## config.mk

```make
export PLATFORM = ihp-sg13g2
export DESIGN_NAME = pwm_capture
export DESIGN_NICKNAME = d
export VERILOG_FILES = /design/src/rtl/pwm_pkg.sv /design/src/rtl/sync_edge.sv /design/src/rtl/pwm_capture.sv
export SDC_FILE = /design/constraint.sdc
export NUM_CORES = 1
export LEC_CHECK = 0
export BUFFER_PORTS_ARGS = -buffer_cell sg13g2_buf_2
export CORE_ASPECT_RATIO = 0.6
export CORE_MARGIN = 20
export CORE_UTILIZATION = 42
export DETAILED_ROUTE_END_ITERATION = 10
export MAX_ROUTING_LAYER = Metal4
export PLACE_DENSITY = 0.65
export SKIP_CTS_REPAIR_TIMING = 1
export SYNTH_ARGS = -nofsm -noshare
export SYNTH_HDL_FRONTEND = slang
export SYNTH_SLANG_ARGS = --single-unit
```

## constraint.sdc

```tcl
create_clock -name clk -period 1.37 [get_ports clk]
set_input_delay 0.0685 -clock clk [delete_from_list [all_inputs] [get_ports clk]]
set_output_delay 0.0685 -clock clk [all_outputs]
set_load 0.05 [all_outputs]
```

## src/rtl/pwm_pkg.sv

```systemverilog
// pwm_pkg: types and constants shared by the PWM generator and capture blocks
package pwm_pkg;
  localparam int PWM_WIDTH = 8;
  typedef enum logic [1:0] {ACQUIRE, HIGH, LOW} capture_state_e;
  function automatic int pwm_period(input int width);
    return 1 << width;
  endfunction
endpackage

```

## src/rtl/sync_edge.sv

```systemverilog
// sync_edge: 2-FF synchronizer plus registered rise/fall pulses for one async input
module sync_edge (
  input  logic clk,
  input  logic reset,
  input  logic async_i,
  output logic level_o,
  output logic rise_o,
  output logic fall_o
);
  logic [2:0] sync_q;
  logic       rise_q;
  logic       fall_q;
  // sync_q[1:0] resolve metastability, sync_q[2] is the previous synchronized value
  always_ff @(posedge clk) begin
    if (reset) begin
      sync_q <= '0;
      rise_q <= 1'b0;
      fall_q <= 1'b0;
    end else begin
      sync_q <= {sync_q[1:0], async_i};
      rise_q <= sync_q[1] & ~sync_q[2];
      fall_q <= ~sync_q[1] & sync_q[2];
    end
  end
  assign level_o = sync_q[2];
  assign rise_o  = rise_q;
  assign fall_o  = fall_q;
endmodule

```

## src/rtl/pwm_capture.sv

```systemverilog
// pwm_capture: recovers the duty level of a 2**WIDTH-clock PWM waveform
module pwm_capture
  import pwm_pkg::*;
#(
  parameter int WIDTH  = PWM_WIDTH,
  parameter int TOL    = 2,
  parameter int LOCK_N = 4
) (
  input  logic             clk,
  input  logic             reset,
  input  logic             pwm_in,
  output logic [WIDTH-1:0] level,
  output logic             valid,
  output logic             locked,
  output logic             period_err
);
  localparam int CW = WIDTH + 1;
  localparam int GW = $clog2(LOCK_N + 1);
  localparam logic [CW-1:0]    PER_MIN  = CW'(pwm_period(WIDTH) - TOL);
  localparam logic [CW-1:0]    PER_MAX  = CW'(pwm_period(WIDTH) + TOL);
  localparam logic [WIDTH-1:0] LVL_MAX  = '1;
  localparam logic [GW-1:0]    LOCK_CNT = GW'(LOCK_N);

  capture_state_e   state_q;
  logic [CW-1:0]    hi_q, per_q, hi_inc, per_inc;
  logic [GW-1:0]    good_q, good_d;
  logic             sync_lvl, rise, fall;
  logic             timeout, evaluate, accept, reject;
  logic [WIDTH-1:0] meas_lvl, level_d;

  sync_edge u_sync (
    .clk    (clk),
    .reset  (reset),
    .async_i(pwm_in),
    .level_o(sync_lvl),
    .rise_o (rise),
    .fall_o (fall)
  );

  // A rise closes the running period; a static input is reported as 0 or full
  // scale once the period count would pass PERIOD+TOL
  always_comb begin
    per_inc  = &per_q ? per_q : per_q + 1'b1;
    hi_inc   = &hi_q ? hi_q : hi_q + 1'b1;
    timeout  = ~rise & (per_q == PER_MAX);
    evaluate = rise & (state_q != ACQUIRE);
    accept   = (evaluate & (per_q >= PER_MIN) & (per_q <= PER_MAX)) | timeout;
    reject   = evaluate & ~accept;
    meas_lvl = (hi_q > CW'(LVL_MAX)) ? LVL_MAX : hi_q[WIDTH-1:0];
    level_d  = timeout ? (sync_lvl ? LVL_MAX : '0) : meas_lvl;
    good_d   = reject ? '0 : (accept && good_q != LOCK_CNT) ? good_q + 1'b1 : good_q;
  end

  // Measurement FSM, counters and registered outputs; a rise both evaluates and restarts
  always_ff @(posedge clk) begin
    if (reset) begin
      state_q    <= ACQUIRE;
      hi_q       <= '0;
      per_q      <= '0;
      good_q     <= '0;
      level      <= '0;
      valid      <= 1'b0;
      locked     <= 1'b0;
      period_err <= 1'b0;
    end else begin
      valid      <= accept;
      period_err <= reject;
      good_q     <= good_d;
      locked     <= (good_d == LOCK_CNT);
      if (accept) level <= level_d;
      if (rise) begin
        state_q <= HIGH;
        hi_q    <= CW'(1);
        per_q   <= CW'(1);
      end else if (timeout) begin
        state_q <= ACQUIRE;
        hi_q    <= '0;
        per_q   <= '0;
      end else begin
        per_q <= per_inc;
        if (state_q == HIGH) begin
          if (fall) state_q <= LOW;
          else hi_q <= hi_inc;
        end
      end
    end
  end
endmodule

```

==> results of run 1 <==
-- Yosys cell counts --
library cell	number
dfrbpq_1	39
nor2_1	23
a21oi_1	16
nand3_1	16
o21ai_1	15
nor3_1	13
inv_1	9
nand2_1	8
and4_1	5
nand2b_1	5
or3_1	5
xor2_1	5
and2_1	4
nor2b_1	4
a21o_1	3
buf_1	3
nand4_1	3
or2_1	3
xnor2_1	3
nor4_1	2
a221oi_1	1
and3_1	1
buf_2	1
nand3b_1	1
nor4_2	1
tiehi	1
-- tightest hold or removal path, cell delays in order --
cell	delay (ns)
buf_2	0.07
a21oi_1	0.06
o21ai_1	0.04
inv_1	0.03
-- flip-flops by register name, indices dropped and copies added (netlist names) --
register and cells:
u_sync.sync_q 3, locked 1, per_q 9, period_err 1
u_sync.fall_o 1, level 8, good_q 3, hi_q 9
u_sync.rise_o 1, state_q 2, valid 1
-- cell type report --
| class | instances | area [µm²] | share of cell area |
|---|---|---|---|
| Timing Repair Buffer | 25 | 227 | 0.0578 |
| Multi-Input combinational cell | 137 | 1320 | 0.336 |
| Inverter | 9 | 49.0 | 0.0125 |
| Clock buffer | 9 | 131 | 0.0333 |
| Clock inverter | 1 | 5.44 | 0.00139 |
| Sequential cell | 39 | 1910 | 0.487 |
| Tie cell | 39 | 283 | 0.0721 |
-- power by group through the flow --
stage | Clock (mW) | Sequential, mW | Combinational [mW]
after floorplan | 0 | 1.58 | 0.0401
after global placement | 0 | 1.58 | 0.0520
after detailed placement | 0 | 1.58 | 0.0519
after CTS | 0.508 | 1.56 | 0.0521
after global routing | 0.548 | 1.56 | 0.0634
final | 0.483 | 1.56 | 0.0546
-- worst paths after layout --
path	start	endpoint	slack, ns
setup reg to reg	per_q[5]	good_q[0]	0.07
hold / removal	reset	per_q[0]	0.08
hold reg to reg	u_sync.sync_q[1]	u_sync.fall_o	0.26
setup / recovery	per_q[5]	good_q[0]	0.07
-- per-layer routing --
metal   track usage  share of wire  up-vias
Metal4            0         0.0079        0
Metal2       0.0892           0.49      602
Metal1            -              -      796
Metal3       0.0789           0.50       15
Metal5            -              0        -
-- metrics by stage --
step / worst slack, ns / util / TNS, ns
6_report: 0.0733 / 0.535 / 0
3_3_place_gp: 0.0957 / 0.512 / 0
4_1_cts: 0.0303 / 0.530 / 0
2_1_floorplan: 0.223 / - / 0
3_5_place_dp: 0.0530 / 0.512 / 0
5_1_grt: -0.00798 / 0.535 / -0.00971
-- kinds of logic (layout without fill, tap and decap cells) --
kind of cell / Yosys count / in the layout / share of synthesized area
compound gates: 35 / 35 / 0.101
xor+xnor: 8 / 8 / 0.0350
flops: 39 / 39 / 0.576
other cells: 1 / 39 / 0.00219
buf+inv: 13 / 44 / 0.0241
simple gates: 94 / 94 / 0.262
==> results.cfg, run 1 <==
[timing]
hold_viol = 0
setup_violations = 0
holdWs_ns = 0.0760
period_needed_ns = 1.30
finalClockSkew_ns = 0.00322
worst_pin_slew_ns = 0.321
slew_viol_final = 0
max_freq_mhz = 771
max-slew-margin-rel = 0.872
finalCritPeriodShare = 0.946
drv_fanout = 0

[pwr]
peakVddDrop_uv = 7130
p_clk_frac = 0.230
internal_power_mw = 1.82
pwr-share-seq = 0.744
p_leak_nw = 225
p_per_area_nw_per_um2 = 535
switchingPower_mw = 0.285
finalPower_mw = 2.10
combPwrFrac = 0.026
swShare = 0.136

[floorplan]
die_w_um = 155
n_tap_cell = 0
core_um2 = 7340
die_h_um = 109
initial_core_util = 0.452
rows = 17
num_io_pins = 14
design.die.area_um2 = 16800

[clock_network]
root_buffer = buf_4
clkSlewWorstSetupHoldPaths_ns = 0.04
cts_buffers = 9
clock_sinks = 39
clk_latency_ns = 0.22
cts.htree.levels = 3
cts_tree = done
cts_buffer_depth = 2

[routing]
via_per_inst = 5.46
wl_metal4_um = 38
drt-initial-drc-count = 38
wl_per_cell_um = 18.6
drtAntennaViolNets = 0
drt-metal2-wl_um = 2350
routed_wl_um = 4810
metal3_length_um = 2420
vias = 1413
first_pass_iters = 4
drc = 0

[finish]
fill_cells = 423
n_antenna_cell = 0
layout_common_cells = dfrbpq_1 (39), tiehi (39), nor2_1 (23)
drive_gt1_frac = 0.104
syn2layout_area_growth_pct = 18.3
fin_area_um2 = 3930
stdcell_count = 259
nNetsFinal = 263

[grt]
grt_max_degree = 9
grt_pass1_vias = 1432
grt-ovfl-total = 0
grt_pass1_wl_um = 7930
grt_use_total = 0.0580
antenna_found_initial = 0

[synth]
netlist_area_um2 = 3320
synth-seq-cells = 39
yosys_warnings = 1
syn_inst = 190
synth_top_cell_by_area = dfrbpq_1
synth.distinct_cells = 26
avgSynthCellArea_um2 = 17.5
yosys.area.top_type_share = 0.576
synth_area_leaders = dfrbpq_1 (58%), nor2_1 (5.0%), a21oi_1 (4.4%)
ys_seq_area_frac = 0.576

[setup_path]
critPathMaxStageDelay_ns = 0.25
path_delay_family = simple AND/OR/NAND/NOR gates
worstSetupEndpointType = flop
cp_data_arrival_time_ns = 1.39
path_cells = or3_1, nor4_2, a221oi_1, buf_2, or3_1, a21oi_1
cp_slowest_cell = nor4_2
startpoint_type = flop
critPathMaxFanout = 6
path_depth = 6
cpMostUsedCell = or3_1
rr_worst_depth = 6
cp.required_ns = 1.47
path_class = flop to flop
path_buf_inv = 1

[min_path]
worstHoldPathCells = 4
worstHoldPathType = input port to flop

[place]
finalWeightedCongestion = 0.576
dpl.hpwl_um = 3700
dp.cells = 246
dpl_cell_area_um2 = 3760
io_buffers = 13

[job]
cap_violations = 0

[run_status]
status = completed
Note: power is estimated with default switching activity, not from simulation.
==> run 2: changes to the inputs <==
--- a/config.mk
+++ b/config.mk
@@ -5,6 +5,7 @@
 export SDC_FILE = /design/constraint.sdc
 export NUM_CORES = 1
 export LEC_CHECK = 0
+export ABC_AREA = 1
 export BUFFER_PORTS_ARGS = -buffer_cell sg13g2_buf_2
 export CORE_ASPECT_RATIO = 0.6
 export CORE_MARGIN = 20
==> run 2 against run 1 <==
Via count decreased by 1.2%. Combinational power decreased by 0.9%. Final area increased by 1.2%. Critical path type unchanged. Largest power group unchanged.
==> results.cfg, run 2 <==
[run_status]
status = completed

[pwr]
p_per_area_nw_per_um2 = 529
peakVddDrop_uv = 9490
p_leak_nw = 232

[min_path]
worstHoldPathType = input port to flop

[clock_network]
clock_sinks = 39
cts_buffer_depth = 2
cts.htree.levels = 3
cts_tree = done
clkSlewWorstSetupHoldPaths_ns = 0.04
cts_buffers = 9
root_buffer = buf_4
clk_latency_ns = 0.22

[finish]
nNetsFinal = 289
n_antenna_cell = 0
final_util = 0.532
layout_common_cells = nand2_1 (50), dfrbpq_1 (39), tiehi (39)
fill_cells = 425
final_common_cell = nand2_1
syn2layout_area_growth_pct = 16.5
drive_gt1_frac = 0.130
top_regs = hi_q x9, per_q x9, level x8
fin_area_um2 = 3970

[timing]
slew_viol_final = 0
max-slew-margin-rel = 0.885
setup_ws_ns = 0.167
finalCritPeriodShare = 0.878
hold_viol = 0
grt_setup_unrepaired = false
finalClockSkew_ns = 0.00313
period_needed_ns = 1.20
worst_pin_slew_ns = 0.287
drv_fanout = 0
setup_violations = 0
tns_ns = 0
max_freq_mhz = 831

[routing]
drt-initial-drc-count = 29
wl_per_cell_um = 16.2
drc = 0
vias = 1396
first_pass_iters = 4
routed_wl_um = 4620
drtAntennaViolNets = 0
via_per_inst = 4.90

[setup_path]
critPathMaxStageDelay_ns = 0.20
critPathMaxFanout = 4
cp.required_ns = 1.46
path_buf_inv = 1
cpMostUsedCell = nand2_1
startpoint_type = flop
cp_data_arrival_time_ns = 1.30
worstSetupEndpointType = flop
path_cells = nand2_1, nor2_1, nand2_1, nor2_1, nor2b_1, nand2_1, inv_1, nor3_1
path_delay_family = simple AND/OR/NAND/NOR gates
cp_slowest_cell = dfrbpq_1
path_class = flop to flop

[floorplan]
rows = 17
n_tap_cell = 0
initial_core_util = 0.457
die_w_um = 156
num_io_pins = 14
design.die.area_um2 = 17200
core_um2 = 7460
die_h_um = 110

[synth]
synth.distinct_cells = 24
synth_top_cell_by_area = dfrbpq_1
synthTopCellsByCount = nand2_1 (50), dfrbpq_1 (39), nor2_1 (25), a21oi_1 (24), inv_1 (24)
synth-seq-cells = 39
syn_inst = 221
synth_area_leaders = dfrbpq_1 (56%), nand2_1 (11%), a21oi_1 (6.4%)
avgSynthCellArea_um2 = 15.4
ys.flop_type = dfrbpq_1
yosys_warnings = 1
synthMostInstantiatedCell = nand2_1
yosys.area.top_type_share = 0.560
netlist_area_um2 = 3410
ys_seq_area_frac = 0.560

[grt]
grt_max_degree = 9
grt_use_total = 0.0577
antenna_found_initial = 0
grt_pass1_wl_um = 7970
grt-ovfl-total = 0
grt_pass1_vias = 1512

[job]
cap_violations = 0

[place]
finalWeightedCongestion = 0.581
dpl.hpwl_um = 3700
post-place-ws_ns = 0.182
dpl_cell_area_um2 = 3820
io_buffers = 13
run 2: worst paths after layout:
| path | startpoint | to | slack, ns | cells after the start |
|---|---|---|---|---|
| hold / removal | reset | good_q[1] | 0.06 | 3 |
| hold reg to reg | u_sync.sync_q[2] | u_sync.rise_o | 0.26 | 1 |
| setup reg to reg | per_q[0] | per_q[4] | 0.17 | 8 |
| setup / recovery | per_q[0] | per_q[4] | 0.17 | 8 |
run 2: kinds of logic after synthesis:
family,share of synthesized area
other,0.00213
xor gates and xnor gates,0.0213
buffers and inverters,0.0511
DFF,0.560
AOI/OAI and AO/OA,0.0803
and+or+nand+nor,0.285
run 2: metrics by stage:
stage          cells  total power, mW  hold slack [ns]
6_report         285             2.10           0.0566
2_1_floorplan    259             1.62            0.159
3_5_place_dp     274             1.63            0.227
5_1_grt          285             2.18           0.0436
4_1_cts          284             2.12          -0.0162
3_3_place_gp     274             1.63            0.225
run 2: report_power, final:
part	switching, mW	internal (mW)
logic	0.0380	0.0161
registers	0.00603	1.55
clock network	0.247	0.243
run 2: tightest hold or removal path, cell delays in order:
cell	delay, ns
buf_2	0.06
nor2_1	0.05
nor2b_1	0.07
run 2: routing by layer:
layer	global-route usage	wire [µm]
Metal2	0.0859	2160
Metal3	0.0807	2440
Metal4	0	30
Metal5	-	0
run 2: area by class of cell:
type,instances,area (µm²),area share
multi-input cells,152,1320,0.332
clock inverters,1,5.44,0.00137
tie cells,39,283,0.0712
repair buffers,19,172,0.0434
clock buffers,9,131,0.0329
inverters,26,152,0.0384
flip-flops and latches,39,1910,0.481
==> run 3: changes to the inputs <==
--- a/config.mk
+++ b/config.mk
@@ -13,6 +13,7 @@
 export DETAILED_ROUTE_END_ITERATION = 10
 export MAX_ROUTING_LAYER = Metal4
 export PLACE_DENSITY = 0.65
+export RECOVER_POWER = 25
 export SKIP_CTS_REPAIR_TIMING = 1
 export SYNTH_ARGS = -nofsm -noshare
 export SYNTH_HDL_FRONTEND = slang
==> run 3 against run 2 <==
Final area shrank 0.37%. Largest cell class unchanged. Global-route usage unchanged. Critical endpoint unchanged. Total power barely moved.
==> results.cfg, run 3 (same netlist as run 2, synthesis figures left out) <==
[pwr]
p_leak_nw = 231
pwr-share-seq = 0.742
peakVddDrop_uv = 9490
finalPower_mw = 2.10
swShare = 0.138
switchingPower_mw = 0.290
p_per_area_nw_per_um2 = 531
p_clk_frac = 0.233
internal_power_mw = 1.81
combPwrFrac = 0.026

[place]
finalWeightedCongestion = 0.581
dpl.hpwl_um = 3700
post-place-ws_ns = 0.182
dpl_cell_area_um2 = 3820
io_buffers = 13

[finish]
drive_gt1_frac = 0.102
final_common_cell = nand2_1
top_regs = hi_q x9, per_q x9, level x8
syn2layout_area_growth_pct = 16.1
multi_input_comb_area_um2 = 1320
seq_area_um2 = 1910
n_antenna_cell = 0
layout_common_cells = nand2_1 (50), dfrbpq_1 (39), tiehi (39)
nNetsFinal = 289
fill_cells = 430
fin_area_um2 = 3960

[timing]
tns_ns = 0
period_needed_ns = 1.20
max_freq_mhz = 831
finalCritPeriodShare = 0.878
finalClockSkew_ns = 0.00303
worst_pin_slew_ns = 0.287
drv_fanout = 0
slew_viol_final = 0
setup_ws_ns = 0.167
hold_viol = 0
setup_violations = 0
grt_setup_unrepaired = false
max-slew-margin-rel = 0.885

[setup_path]
cp_slowest_cell = dfrbpq_1
startpoint_type = flop
r2r_start = per_q[0]
path_cells = nand2_1, nor2_1, nand2_1, nor2_1, nor2b_1, nand2_1, inv_1, nor3_1
reg2reg_slack_ns = 0.17
reg2reg_to = per_q[4]
critPathMaxFanout = 4
worstSetupEndpointType = flop
cp_data_arrival_time_ns = 1.30
critPathMaxStageDelay_ns = 0.20
startpoint = per_q[0]
cp.required_ns = 1.46
path_class = flop to flop
rr_worst_depth = 8
cpMostUsedCell = nand2_1

[grt]
grt_max_degree = 9
grt_use_total = 0.0577
grt-ovfl-total = 0
grt_pass1_wl_um = 7970
antenna_found_initial = 0
grt_pass1_vias = 1512

[min_path]
worstHoldPathType = input port to flop
whs_endpoint = good_q[1]
min_from = reset
worstHoldPathCells = 3

[clock_network]
root_buffer = buf_4
cts_buffer_depth = 2
clkSlewWorstSetupHoldPaths_ns = 0.04
cts_tree = done
clk_latency_ns = 0.22
clock_sinks = 39
cts.htree.levels = 3
cts_buffers = 9

[floorplan]
n_tap_cell = 0
die_w_um = 156
initial_core_util = 0.457
rows = 17
die_h_um = 110
design.die.area_um2 = 17200
core_um2 = 7460
num_io_pins = 14

[run_status]
status = completed

[routing]
metal3_length_um = 2440
drtAntennaViolNets = 0
drt-initial-drc-count = 31
wl_metal4_um = 30
wl_per_cell_um = 16.2
routed_wl_um = 4610
drc = 0
via_per_inst = 4.88
first_pass_iters = 4
drt-metal2-wl_um = 2150
vias = 1391

[job]
cap_violations = 0
run 3: critical path: cells and delay by family (launching register included):
kind	cells	cell delay (ns)
buf+inv	1	0.04
flops	1	0.20
simple gates	7	0.83
run 3: worst max path at each step:
| stage | endpoint | cells after the start |
|---|---|---|
| 2_1_floorplan | hi_q[2] | 9 |
| 3_3_place_gp | level[5] | 11 |
| 3_5_place_dp | level[6] | 11 |
| 4_1_cts | level[2] | 11 |
| 5_1_grt | per_q[4] | 8 |
| 6_report | per_q[4] | 8 |
run 3: per-stage QoR:
stage	hold WS, ns	instances	util
floorplan	0.159	259	-
global placement	0.225	274	0.512
detailed placement	0.227	274	0.512
CTS	-0.0162	284	0.530
global route	0.0651	285	0.530
finish	0.0725	285	0.530
run 3: power by group through the flow:
stage               Clock, mW  Sequential, mW  Combinational [mW]
floorplan                   0            1.58              0.0404
finish                  0.489            1.56              0.0537
global placement            0            1.58              0.0515
detailed placement          0            1.58              0.0511
CTS                     0.508            1.56              0.0513
global route            0.556            1.56              0.0617
run 3: cell type report:
cell class                 instances  area share
sequential                        39       0.483
multi-input combinational        152       0.333
tie                               39      0.0715
timing repair buffer              19      0.0399
inverter                          26      0.0385
clock buffer                       9      0.0330
clock inverter                     1     0.00137
run 3: per-layer routing:
metal,GRT usage,up-vias,part of all wire
Metal5,-,-,0
Metal4,0,0,0.0065
Metal3,0.0807,4,0.53
Metal2,0.0859,570,0.47
Metal1,-,817,-
